File: config.mk
export PLATFORM = asap7
export DESIGN_NAME = pc_fetch_sequencer
export DESIGN_NICKNAME = d
export VERILOG_FILES = /design/src/rtl/pc_fetch_sequencer.sv
export SDC_FILE = /design/constraint.sdc
export NUM_CORES = 1
export LEC_CHECK = 0
export BUFFER_PORTS_ARGS = -buffer_cell BUFx2_ASAP7_75t_R
export CAP_MARGIN = 5
export CORE_MARGIN = 1.2
export CORE_UTILIZATION = 59
export CORNER = BC
export CTS_CLUSTER_DIAMETER = 25
export DETAILED_ROUTE_END_ITERATION = 8
export GPL_TIMING_DRIVEN = 0
export MAX_ROUTING_LAYER = M5
export PLACE_DENSITY = 0.88
export SKIP_CTS_REPAIR_TIMING = 1
export SLEW_MARGIN = 30
export SYNTH_ARGS = -nofsm -noshare
export SYNTH_HDL_FRONTEND = slang
export SYNTH_SLANG_ARGS = --single-unit
File: constraint.sdc
# times in ps, capacitances in fF
create_clock -name clk -period 570 [get_ports clk]
set_input_delay 85.5 -clock clk [delete_from_list [all_inputs] [get_ports clk]]
set_output_delay 85.5 -clock clk [all_outputs]
set_load 1 [all_outputs]
File: src/rtl/pc_fetch_sequencer.sv
// Program-counter sequencer: fetches over req/ack, delivers to decode over valid/ready.
// Optional branch statistics counters are enabled with `define BRANCH_STATS_EN.
module pc_fetch_sequencer #(
  parameter int ADDR_W   = 16,
  parameter int DATA_W   = 16,
  parameter int RESET_PC = 0,
  parameter int PC_INC   = 1
) (
  input  logic              clk,
  input  logic              rst,
  output logic              imem_req,
  output logic [ADDR_W-1:0] imem_addr,
  input  logic              imem_ack,
  input  logic [DATA_W-1:0] imem_rdata,
  output logic              instr_valid,
  output logic [DATA_W-1:0] instr,
  output logic [ADDR_W-1:0] pc_out,
  input  logic              instr_ready,
  input  logic              br_valid,
  input  logic              br_take,
  input  logic [ADDR_W-1:0] br_offset,
  input  logic              jmp_valid,
  input  logic [ADDR_W-1:0] jmp_target
`ifdef BRANCH_STATS_EN
  ,
  output logic [15:0]       br_taken_cnt,
  output logic [15:0]       br_nt_cnt
`endif
);

  localparam logic [0:0] S_FETCH   = 1'b0;
  localparam logic [0:0] S_DELIVER = 1'b1;

  logic [0:0]        state_q, state_d;
  logic [ADDR_W-1:0] pc_q, pc_d;
  logic [DATA_W-1:0] instr_q, instr_d;
  logic [ADDR_W-1:0] seq_pc;
  logic [ADDR_W-1:0] next_pc;
  logic              accept;

  assign accept = (state_q == S_DELIVER) && instr_ready;
  assign seq_pc = pc_q + ADDR_W'(PC_INC);

  // Jump outranks a taken branch; all sums wrap modulo 2^ADDR_W.
  always_comb begin
    next_pc = seq_pc;
    if (jmp_valid) begin
      next_pc = jmp_target;
    end else if (br_valid && br_take) begin
      next_pc = seq_pc + br_offset;
    end
  end

  always_comb begin
    state_d = state_q;
    pc_d    = pc_q;
    instr_d = instr_q;
    case (state_q)
      S_FETCH: begin
        if (imem_ack) begin
          instr_d = imem_rdata;
          state_d = S_DELIVER;
        end
      end
      default: begin
        // A stray ack here is a protocol error and is deliberately ignored.
        if (accept) begin
          pc_d    = next_pc;
          state_d = S_FETCH;
        end
      end
    endcase
  end

  always_ff @(posedge clk) begin
    if (rst) begin
      state_q <= S_FETCH;
      pc_q    <= ADDR_W'(RESET_PC);
      instr_q <= '0;
    end else begin
      state_q <= state_d;
      pc_q    <= pc_d;
      instr_q <= instr_d;
    end
  end

  // Request is gated by reset so memory never sees a fetch during reset.
  assign imem_req    = (state_q == S_FETCH) && !rst;
  assign imem_addr   = pc_q;
  assign pc_out      = pc_q;
  assign instr       = instr_q;
  assign instr_valid = (state_q == S_DELIVER);

`ifdef BRANCH_STATS_EN
  logic [15:0] taken_cnt_q, taken_cnt_d;
  logic [15:0] nt_cnt_q, nt_cnt_d;

  always_comb begin
    taken_cnt_d = taken_cnt_q;
    nt_cnt_d    = nt_cnt_q;
    if (accept && br_valid && !jmp_valid) begin
      if (br_take && (taken_cnt_q != 16'hFFFF)) begin
        taken_cnt_d = taken_cnt_q + 16'd1;
      end
      if (!br_take && (nt_cnt_q != 16'hFFFF)) begin
        nt_cnt_d = nt_cnt_q + 16'd1;
      end
    end
  end

  always_ff @(posedge clk) begin
    if (rst) begin
      taken_cnt_q <= '0;
      nt_cnt_q    <= '0;
    end else begin
      taken_cnt_q <= taken_cnt_d;
      nt_cnt_q    <= nt_cnt_d;
    end
  end

  assign br_taken_cnt = taken_cnt_q;
  assign br_nt_cnt    = nt_cnt_q;
`endif

endmodule

==> metrics.md, run 1 <==
| Metric | Value |
|---|---|
| Outcome | `finished, final reports clean` |
| Tightest Pin Transition | `58.5 ps` |
| Worst skew pair latency | `37 ps` |
| Period utilisation layout | `approximately three fifths` |
| Largest net degree at the start of global routing | `11` |
| Syn_nets | `487` |
| Sequential fraction of the synthesis area | `19.3%` |
| FF-to-FF setup slack | `220 ps` |
| Worst path max stage delay | `about 40 ps` |
| Logic pwr share | `about 39%` |
| Die Ht | `11.6 microns` |
| Register share of total power | `37.4%` |
| Hold path start | `imem_addr[3]` |
| Starting Density | `about three fifths` |
| CTS tree | `done` |
| DR iter-0 viols | `80` |
| Leak | `41.1 nW` |
| Row count | `33` |
| Clk sink count | `33` |
| CP Capture Type | `flop` |
| # setup viols final | `0` |
| Die W | `11.6 microns` |
| CTS root buf | `BUFx2` |
| Critical path peak fanout | `10` |
| Synthesized cell area | `between 40 and 50 sq um` |
| Psw | `roughly 85 uW` |
| # H-tree levels | `2` |
| Wl on M2 | `between 400 and 500 microns` |
| TritonRoute pass-1 iters | `4` |
| Fin. max-slew vios | `0` |
| Reg-to-Reg Start | `imem_addr[0]` |
| Fmax | `around 2900 MHz` |
| Internal cell power | `180 uW` |
| Worst hold path class | `reg2reg` |
| Total grt overflow | `0` |
| Final wirelength | `1.17 mm` |
| M4 Wirelength | `between 80 and 90 microns` |
| DR WL M3 | `565 microns` |
| Core Area | `slightly above 80 sq um` |
| Yosys reg bits | `33` |
| Port Buffers | `98` |
| Clock power frac | `between 20% and 30%` |
| Clk buf depth | `2` |
| Arr. time, crit path | `389 ps` |
| Nets@finish | `just under 600` |
| Via Count | `4,306` |
| Global-route wire length before repair | `1.86 mm` |
| Worst path slowest cell | `DFFHQNx1` |
| Syn avg cell area | `between 0.1 and 0.15 sq um` |
| Max-cap viol count | `0` |
| Total die area | `134 sq um` |
| Area growth syn-to-layout | `19.9%` |
| CP Data Required Time | `about 610 ps` |
| Remaining antenna violation count | `0` |
| Clk pin slew, worst setup/hold paths | `22 ps` |
| Setup TNS | `0 ps` |
| Vias in the first global route | `between 4,000 and 5,000` |
| Min Tclk post-route | `350 ps` |
| Sw Share | `32.0%` |
| Drt wl/cell | `1.94 microns` |
| CP Cell Sequence | `BUFx4f -> XNOR2x2 -> FAx1 -> FAx1 -> INVx1 -> AO22x1 -> OA222x2 -> OAI22x1 -> OA211x2 -> OR3x1 -> OA211x2 -> OR4x1 -> AND3x2` |
| CTS Buf Count | `5` |
| Worst Setup Start Kind | `flop` |
| Setup CP Type | `reg2reg` |
| Crit path from | `imem_addr[0]` |
| GRT Overall Usage | `13.3%` |
| VDD IR max | `approximately 0.0019 V` |
| Drt via density | `7.15` |
| PwrDens | `roughly 4400 nW/um^2` |
| Final RePlAce weighted congestion | `0.614` |
| Fin util | `73.5%` |
| Synth cell types | `43` |
| Unrepaired setup endpoints after global routing | `false` |
| Fraction of layout cells with a size suffix above 1 | `~51%` |
| Ys Warns | `1` |
| Slew HR | `81.7%` |
| Mapped Cells | `between 400 and 500` |
| Final hold violations | `0` |
| Clock Skew | `approximately 3.3 ps` |
| HPWL Detailed | `956 microns` |
| Io pins | `105` |
| N_diodes | `0` |
| DR DRC count | `0` |
==> cells in the mapped netlist (all sizes together) <==
| library cell | number | share of area (%) |
|---|---|---|
| AND3 | 14 | 2.5 |
| AND2 | 21 | 3.7 |
| OA22 | 2 | 0.58 |
| AO21 | 25 | 4.4 |
| AO32 | 7 | 1.6 |
| OR2 | 8 | 1.4 |
| OR4 | 6 | 1.3 |
| NAND3 | 4 | 1.3 |
| AO22 | 5 | 1.3 |
| NOR3 | 6 | 1.9 |
| DFFHQN | 33 | 19 |
| OR3 | 20 | 3.5 |
| OA211 | 30 | 7.0 |
| FA | 2 | 0.82 |
| AOI21 | 7 | 1.6 |
| INV | 48 | 4.2 |
| OR5 | 1 | 0.23 |
| MAJ | 2 | 0.53 |
| AO31 | 2 | 0.94 |
| AND4 | 5 | 1.0 |
| XNOR2 | 30 | 9.7 |
| NAND2 | 36 | 6.3 |
| OAI21 | 9 | 2.1 |
| AO33 | 1 | 0.29 |
| XOR2 | 5 | 1.6 |
| OAI22 | 1 | 0.29 |
| AO221 | 6 | 1.8 |
| OA222 | 1 | 0.35 |
| OA31 | 1 | 0.44 |
| BUF | 46 | 7.7 |
| AND5 | 2 | 0.47 |
| AO211 | 2 | 0.94 |
| NOR2 | 18 | 3.2 |
| OA21 | 19 | 3.9 |
| AOI211 | 5 | 1.8 |
==> registers in the layout, indices dropped and copies added (netlist names) <==
| name | cells |
|---|---|
| instr | 16 |
| instr_valid | 1 |
| imem_addr | 16 |
==> power groups by stage <==
stage	logic, mW	clock network, mW	registers, mW
after floorplan	0.0775	0	0.102
after global placement	0.101	0	0.102
after detailed placement	0.102	0	0.103
after CTS	0.103	0.0629	0.0992
after global routing	0.107	0.0655	0.0996
final	0.103	0.0632	0.0992
==> layer usage <==
metal / share of wire, % / vias up / global-route usage (%)
M7: 0 / - / -
M6: 0 / 0 / -
M5: 6.7 / 0 / 4.40
M4: 7.6 / 78 / 1.71
M3: 48 / 274 / 21.1
M2: 37 / 2281 / 22.6
M1: - / 1673 / -
==> cell families after synthesis <==
group,after synthesis,share of synthesized area [%]
buffers and inverters,94,11.9
DFF,33,19.3
xor gates and xnor gates,35,11.4
adders and majority gates,4,1.35
AOI/OAI and AO/OA,123,29.3
and+or+nand+nor,141,26.8
==> stage by stage <==
stage / area [sq um] / power [mW] / std cells / hold WS [ps] / setup WS [ps]
after CTS: 59.8 / 0.265 / 602 / 51.6 / 221
after floorplan: 49.9 / 0.179 / 430 / 48.0 / 232
after global placement: 58.9 / 0.204 / 594 / 50.4 / 201
final: 59.8 / 0.265 / 602 / 52.5 / 220
after detailed placement: 58.9 / 0.205 / 594 / 51.2 / 199
after global routing: 59.8 / 0.272 / 602 / 54.9 / 212
==> critical path, delay by kind of cell (launching register included) <==
kind	cells	cell delay, ps
xor gates and xnor gates	1	31
AOI/OAI and AO/OA	5	118
buffers and inverters	2	33
and+or+nand+nor	3	64
adders and majority gates	2	64
DFF	1	40
==> placed cells by master, fill, tap and decap left out, drive strengths merged, types with 4 or more instances in the layout <==
master	instances
AND2	21
AND3	14
AND4	5
AO21	25
AO22	5
AO221	6
AO32	7
AOI21	7
AOI211	5
BUF	152
DFFHQN	33
INV	48
NAND2	36
NAND3	4
NOR2	18
NOR3	6
OA21	19
OA211	30
OAI21	9
OR2	8
OR3	20
OR4	6
XNOR2	30
XOR2	5
==> worst paths after layout <==
| kind | end | cells after the start |
|---|---|---|
| max | imem_addr[13] | 13 |
| min | imem_addr[3] | 1 |
| max reg2reg | imem_addr[13] | 13 |
| min reg2reg | imem_addr[3] | 1 |
==> cell type report <==
type                       count  area (sq um)
multi-input combinational    303          34.3
fill                         434          21.5
sequential                    33          9.62
timing repair buffer          98          7.14
buffer                        46          3.82
inverter                      48          2.10
tap                           66          1.92
clock buffer                   8         0.831
(Power assumes the default switching activity.)
==> run 2, diff against run 1 <==
--- a/config.mk
+++ b/config.mk
@@ -5,16 +5,17 @@
 export SDC_FILE = /design/constraint.sdc
 export NUM_CORES = 1
 export LEC_CHECK = 0
+export ABC_AREA = 1
 export BUFFER_PORTS_ARGS = -buffer_cell BUFx2_ASAP7_75t_R
 export CAP_MARGIN = 5
 export CORE_MARGIN = 1.2
-export CORE_UTILIZATION = 59
+export CORE_UTILIZATION = 54
 export CORNER = BC
 export CTS_CLUSTER_DIAMETER = 25
 export DETAILED_ROUTE_END_ITERATION = 8
 export GPL_TIMING_DRIVEN = 0
 export MAX_ROUTING_LAYER = M5
-export PLACE_DENSITY = 0.88
+export PLACE_DENSITY = 0.83
 export SKIP_CTS_REPAIR_TIMING = 1
 export SLEW_MARGIN = 30
 export SYNTH_ARGS = -nofsm -noshare
==> constraint.sdc (replaced) <==
# times in ps, capacitances in fF
create_clock -name clk -period 352 [get_ports clk]
set_input_delay 52.8 -clock clk [delete_from_list [all_inputs] [get_ports clk]]
set_output_delay 52.8 -clock clk [all_outputs]
set_load 1 [all_outputs]
==> run 2 against run 1 <==
Effect of this change: core utilization decreased by 4.5 points; critical endpoint is now imem_addr[14]; via count decreased by 13%; synthesized cell count decreased by 5.3%; clock power increased by 90%; largest cell class unchanged; clock-buffer cell count decreased by 2; critical path type unchanged; register-to-register slack got worse by 170 ps; global-route usage decreased by 1.5 points; maximum frequency increased by 17%; worst hold slack got worse by 27 ps.
==> metrics.md, run 2 <==
| Metric | Value |
|---|---|
| Outcome | `finished, final reports clean (unchanged)` |
| Port Buffers | `103 (was 98)` |
| CP Data Required Time | `383 ps (was 609 ps)` |
| Leak | `36.4 nW (was 41.1 nW)` |
| Slew HR | `83.0% (was 81.7%)` |
| Remaining antenna violation count | `0 (unchanged)` |
| Reg-to-Reg Start | `imem_addr[0] (unchanged)` |
| Fillers | `481 (was 434)` |
| Drt via density | `6.38 (was 7.15)` |
| Ranking of synthesized cells by area | `DFFHQNx1 21%, NAND2x1 10%, AOI21x1 8.6% (was DFFHQNx1 19%, XNOR2x2 8.7%, OA211x2 7.0%)` |
| Clk buf depth | `2 (unchanged)` |
| Starting Density | `56.2% (was 61.3%)` |
| Core Area | `81.8 sq um (was 81.3 sq um)` |
| Largest net degree at the start of global routing | `13 (was 11)` |
| Syn avg cell area | `0.113 sq um (was 0.116 sq um)` |
| Mapped Cells | `407 (was 430)` |
| Final RePlAce weighted congestion | `0.593 (was 0.614)` |
| Fraction of layout cells with a size suffix above 1 | `44.4% (was 51.3%)` |
| Period utilisation layout | `84.8% (was 61.4%)` |
| Worst hold path class | `in2reg (was reg2reg)` |
| N_diodes | `0 (unchanged)` |
| Vias in the first global route | `3,572 (was 4,041)` |
| GRT Overall Usage | `11.9% (was 13.3%)` |
| Count leader, synth | `INVx1 (unchanged)` |
| Total grt overflow | `0 (unchanged)` |
| R2r endpoint | `imem_addr[14] (was imem_addr[13])` |
| VDD IR max | `0.00329 V (was 0.00187 V)` |
| Hold path start | `jmp_target[9] (was imem_addr[3])` |
| Yosys reg bits | `33 (unchanged)` |
| Fin util | `69.0% (was 73.5%)` |
| Row count | `33 (unchanged)` |
| Setup CP Type | `reg2reg (unchanged)` |
| Fmax | `3350 MHz (was 2860 MHz)` |
| DR DRC count | `0 (unchanged)` |
| Via Count | `3,727 (was 4,306)` |
| Synth cell types | `34 (was 43)` |
| Async SR Flop Fraction | `0% (unchanged)` |
| Final wirelength | `1.01 mm (was 1.17 mm)` |
| Hold path cells | `3 (was 1)` |
| Total die area | `135 sq um (was 134 sq um)` |
| CTS Buf Count | `5 (unchanged)` |
| Max-cap viol count | `0 (unchanged)` |
| Drt wl/cell | `1.72 microns (was 1.94 microns)` |
| # setup viols final | `0 (unchanged)` |
| Syn_nets | `464 (was 487)` |
| Clk pin slew, worst setup/hold paths | `27 ps (was 22 ps)` |
| Worst reg-to-reg path cell count | `13 (unchanged)` |
| Unrepaired setup endpoints after global routing | `false (unchanged)` |
| Nets@finish | `574 (was 592)` |
| Arr. time, crit path | `330 ps (was 389 ps)` |
| Register Area | `9.62 sq um (unchanged)` |
| Global-route wire length before repair | `1.63 mm (was 1.86 mm)` |
| HPWL Detailed | `865 microns (was 956 microns)` |
| Die W | `11.6 microns (about the same)` |
| Clock Skew | `2.97 ps (was 3.27 ps)` |
| CTS tree | `done (unchanged)` |
| Fin. max-slew vios | `0 (unchanged)` |
| Critical path peak fanout | `7 (was 10)` |
| Post-Place Cell Area | `55.4 sq um (was 58.9 sq um)` |
| # H-tree levels | `2 (unchanged)` |
| FF-to-FF setup slack | `53 ps (was 220 ps)` |
| Min Tclk post-route | `299 ps (was 350 ps)` |
| Post-synth top cells | `71 x INVx1, 53 x NAND2x1, 34 x AOI21x1 (was 48 x INVx1, 36 x BUFx2, 36 x NAND2x1)` |
| CTS root buf | `BUFx2 (unchanged)` |
| TritonRoute pass-1 iters | `2 (was 4)` |
| Synth top area share | `20.9% (was 19.3%)` |
| Sequential fraction of the synthesis area | `20.9% (was 19.3%)` |
| DR iter-0 viols | `84 (was 80)` |
| Most common cell after layout, fill and taps aside | `BUFx2 (unchanged)` |
| Synthesized cell area | `46.0 sq um (was 49.9 sq um)` |
| Area leader, netlist | `DFFHQNx1 (unchanged)` |
| Clk sink count | `33 (unchanged)` |
| Synth Flop Type | `DFFHQNx1 (unchanged)` |
| Commonest cells after routing, fill and taps aside | `132 x BUFx2, 71 x INVx1, 53 x NAND2x1 (was 139 x BUFx2, 48 x INVx1, 36 x NAND2x1)` |
| Tightest Pin Transition | `54.5 ps (was 58.5 ps)` |
| WHS Endpoint | `imem_addr[9] (was imem_addr[3])` |
| PwrDens | `8060 nW/um^2 (was 4440 nW/um^2)` |
| Worst Setup Start Kind | `flop (unchanged)` |
| CP Capture Type | `flop (unchanged)` |
| Io pins | `105 (unchanged)` |
| Setup TNS | `0 ps (unchanged)` |
| Final hold violations | `0 (unchanged)` |
| Multi-input logic area | `30.6 sq um (was 34.3 sq um)` |
| Ys Warns | `1 (unchanged)` |
| Area growth syn-to-layout | `22.6% (was 19.9%)` |
| Die Ht | `11.6 microns (about the same)` |
| Final Cell Area | `56.4 sq um (was 59.8 sq um)` |
| Worst skew pair latency | `40 ps (was 37 ps)` |
## run 2: cells by family after synthesis
family          share of synthesized area (%)
compound gates                           31.0
xor+xnor                                 8.75
fa+ha+maj                                2.03
buf+inv                                  12.5
flops                                    20.9
simple gates                             24.8
## run 2: area by class of cell
type	instances	area share, %
Buffer	29	4.55
Clock buffer	6	1.42
Clock inverter	2	0.310
Inverter	72	5.63
Multi-Input combinational cell	273	54.3
Sequential cell	33	17.1
Tap cell	66	3.41
Timing Repair Buffer	103	13.3
## run 2: power breakdown
group          total [mW]  internal, mW  switching, mW  leakage (nW)
Sequential          0.162         0.154        0.00829          5.35
Clock               0.120        0.0611         0.0587         0.805
Combinational       0.173        0.0846         0.0883          30.2
## run 2: worst max-delay path: stages, from the launching register on
cell,delay (ps)
DFFHQNx1,42
BUFx6f,17
NOR2x2,15
NAND2x2,28
NOR2x2,22
XOR2x2,34
XOR2x2,33
NAND2x1,9
OAI21x1,21
NOR2x2,15
OAI21x1,14
AND2x2,17
OAI21x1,7
AOI21x1,9
## run 2: worst max-delay path by stage
stage / startpoint / to / slack [ps] / cells past startpoint
5_1_grt: imem_addr[0] / imem_addr[14] / 42 / 14
2_1_floorplan: imem_addr[0] / imem_addr[14] / 73 / 13
3_5_place_dp: imem_addr[0] / imem_addr[14] / 55 / 14
6_report: imem_addr[0] / imem_addr[14] / 53 / 13
4_1_cts: imem_addr[0] / imem_addr[14] / 55 / 14
3_3_place_gp: imem_addr[0] / imem_addr[14] / 58 / 14
## run 2: through the flow
step           total power, mW  hold WS (ps)  cells  setup slack (ps)
6_report                 0.455          25.5    584              53.4
5_1_grt                  0.468          25.0    584              42.2
4_1_cts                  0.456          25.2    584              54.8
3_5_place_dp             0.340          42.2    576              54.5
3_3_place_gp             0.338          39.9    576              58.2
2_1_floorplan            0.298          38.6    407              72.8
## run 2: layer usage
metal / global-route usage, % / wire, microns
M3: 18.4 / 469
M7: - / 0
M2: 21.0 / 409
M4: 1.68 / 74
M5: 3.22 / 53
M6: - / 0
==> run 3, diff against run 2 <==
==> constraint.sdc (replaced) <==
# times in ps, capacitances in fF
create_clock -name clk -period 280 [get_ports clk]
set_input_delay 42 -clock clk [delete_from_list [all_inputs] [get_ports clk]]
set_output_delay 42 -clock clk [all_outputs]
set_load 1 [all_outputs]
==> run 3 against run 2 <==
Effect of this change: final cell count up 4.3%; largest cell class unchanged; maximum frequency up 6.7%; total power up 28%; first-iteration DRC count down 38%.
==> metrics.md, run 3 (synthesized netlist as in run 2, its figures left out) <==
| Metric | Value |
|---|---|
| Final wirelength | `1.05 mm (was 1.01 mm)` |
| Final RePlAce weighted congestion | `0.593 (unchanged)` |
| Port Buffers | `103 (unchanged)` |
| Global-route wire length before repair | `1.63 mm (unchanged)` |
| # H-tree levels | `2 (unchanged)` |
| DR WL M3 | `499 microns (was 469 microns)` |
| Final Cell Area | `58.9 sq um (was 56.4 sq um)` |
| Total grt overflow | `0 (unchanged)` |
| Unrepaired setup endpoints after global routing | `true (was false)` |
| Via Count | `3,853 (was 3,727)` |
| WHS Endpoint | `imem_addr[9] (unchanged)` |
| CTS Buf Count | `5 (unchanged)` |
| Min Tclk post-route | `280 ps (was 299 ps)` |
| Worst path slowest cell | `DFFHQNx1 (unchanged)` |
| CP Cell Sequence | `NOR2x1 -> NAND2x2 -> BUFx6f -> NOR3x2 -> XOR2x2 -> XOR2x2 -> INVx1 -> OAI21x1 -> INVx1 -> NAND2x1 -> OR2x2 -> AOI21x1 -> OAI21x1 (was BUFx6f -> NOR2x2 -> NAND2x2 -> NOR2x2 -> XOR2x2 -> XOR2x2 -> NAND2x1 -> OAI21x1 -> NOR2x2 -> OAI21x1 -> AND2x2 -> OAI21x1 -> AOI21x1)` |
| Io pins | `105 (unchanged)` |
| Most common cell after layout, fill and taps aside | `BUFx2 (unchanged)` |
| CTS root buf | `BUFx2 (unchanged)` |
| FF-to-FF setup slack | `0.1 ps (was 53 ps)` |
| Wl on M2 | `424 microns (was 409 microns)` |
| Total chip power | `583 uW (was 455 uW)` |
| DR DRC count | `0 (unchanged)` |
| Worst slack, placed | `-17.5 ps (was 54.5 ps)` |
| DR iter-0 viols | `52 (was 84)` |
| Hold path start | `jmp_target[9] (unchanged)` |
| Final hold violations | `0 (unchanged)` |
| Starting Density | `56.2% (unchanged)` |
| Clock Skew | `3.50 ps (was 2.97 ps)` |
| M4 Use GR | `1.68% (unchanged)` |
| Largest delay share family, worst path | `simple AND/OR/NAND/NOR gates (unchanged)` |
| Critical path peak fanout | `6 (was 7)` |
| PwrDens | `9890 nW/um^2 (was 8060 nW/um^2)` |
| Period utilisation layout | `100% (was 84.8%)` |
| Nets@finish | `599 (was 574)` |
| Die W | `11.6 microns (unchanged)` |
| Total die area | `135 sq um (unchanged)` |
| Outcome | `finished, final reports clean (unchanged)` |
| Setup CP Type | `reg2reg (unchanged)` |
| Critical path buffer and inverter count | `3 (was 1)` |
| Routing usage on M3 | `18.4% (unchanged)` |
| Area growth syn-to-layout | `28.1% (was 22.6%)` |
| Tightest Pin Transition | `54.7 ps (was 54.5 ps)` |
| N_diodes | `0 (unchanged)` |
| Arr. time, crit path | `310 ps (was 330 ps)` |
| Fmax | `3570 MHz (was 3350 MHz)` |
| Post-Place Cell Area | `55.4 sq um (unchanged)` |
| Commonest cells after routing, fill and taps aside | `132 x BUFx2, 70 x INVx1, 49 x NAND2x1 (was 132 x BUFx2, 71 x INVx1, 53 x NAND2x1)` |
| Top Usage Layer GRT | `M2 (unchanged)` |
| R2r endpoint | `imem_addr[12] (was imem_addr[14])` |
| Die Ht | `11.6 microns (unchanged)` |
| Fin. max-slew vios | `0 (unchanged)` |
| Clk sink count | `33 (unchanged)` |
| Worst hold path class | `in2reg (unchanged)` |
| Fraction of layout cells with a size suffix above 1 | `48.4% (was 44.4%)` |
| Max-cap viol count | `0 (unchanged)` |
| Vias in the first global route | `3,572 (unchanged)` |
| Hold path cells | `3 (unchanged)` |
| # setup viols final | `0 (unchanged)` |
| Worst reg-to-reg path cell count | `13 (unchanged)` |
| Clk buf depth | `2 (unchanged)` |
| Worst Setup Start Kind | `flop (unchanged)` |
| TritonRoute pass-1 iters | `4 (was 2)` |
| Drt via density | `6.33 (was 6.38)` |
| CP Data Required Time | `310 ps (was 383 ps)` |
| CTS tree | `done (unchanged)` |
| Fin cells | `609 (was 584)` |
| Row count | `33 (unchanged)` |
| Drt wl/cell | `1.73 microns (was 1.72 microns)` |
| VDD IR max | `0.00425 V (was 0.00329 V)` |
| GRT Overall Usage | `11.9% (unchanged)` |
| Worst path max stage delay | `47 ps (was 42 ps)` |
| Worst skew pair latency | `40 ps (about the same)` |
| M2 Resource Use GR | `21.0% (unchanged)` |
| Clk pin slew, worst setup/hold paths | `28 ps (was 27 ps)` |
| HPWL Detailed | `865 microns (unchanged)` |
| Largest net degree at the start of global routing | `13 (unchanged)` |
| Remaining antenna violation count | `0 (unchanged)` |
| Reg-to-Reg Start | `imem_addr[2] (was imem_addr[0])` |
| M4 Wirelength | `75 microns (was 74 microns)` |
| PnR worst setup slack | `0.119 ps (was 53.4 ps)` |
| CP Capture Type | `flop (unchanged)` |
| Core Area | `81.8 sq um (unchanged)` |
| Leak | `39.7 nW (was 36.4 nW)` |
| Placed cell count | `576 (unchanged)` |
| Slew HR | `82.9% (was 83.0%)` |
[run 3: layer usage]
metal,share of wire [%],vias up
M6,0,0
M5,5.0,0
M7,0,-
M2,40,2016
M4,7.1,54
M3,47,231
M1,-,1552
[run 3: report_power, final]
part           internal [mW]  total, mW  switching [mW]  leakage (nW)
clock                 0.0768      0.150          0.0736         0.805
sequential             0.193      0.204          0.0103          5.44
combinational          0.114      0.229           0.115          33.5
[run 3: final cells by class]
type | count | area (sq um)
inverters | 72 | 3.19
plain buffers | 29 | 2.57
fillers | 463 | 22.8
clock inverters | 2 | 0.175
repair buffers | 128 | 9.75
clock buffers | 6 | 0.802
multi-input cells | 273 | 30.9
flip-flops and latches | 33 | 9.65
well taps | 66 | 1.92
[run 3: metrics by stage]
stage / hold WS (ps) / util [%] / TNS (ps)
floorplan: 38.6 / - / 0
global placement: 39.9 / 67.8 / -46.5
detailed placement: 42.2 / 67.8 / -71.9
CTS: 14.4 / 69.0 / -75.9
global route: 14.4 / 72.1 / -33.9
finish: 14.5 / 72.1 / 0
[run 3: worst min-delay path: cells and delay by family]
| kind | cells | cell delay (ps) |
|---|---|---|
| AO/OA/AOI/OAI | 2 | 15 |
| buffers and inverters | 1 | 11 |
[run 3: worst max path at each step]
stage / startpoint / to / cells after the start / slack, ps
2_1_floorplan: imem_addr[0] / imem_addr[14] / 13 / 0.8
3_3_place_gp: imem_addr[0] / imem_addr[14] / 14 / -14
3_5_place_dp: imem_addr[0] / imem_addr[14] / 14 / -17
4_1_cts: imem_addr[0] / imem_addr[14] / 14 / -17
5_1_grt: imem_addr[6] / imem_addr[12] / 12 / -8
6_report: imem_addr[2] / imem_addr[12] / 13 / 0.1
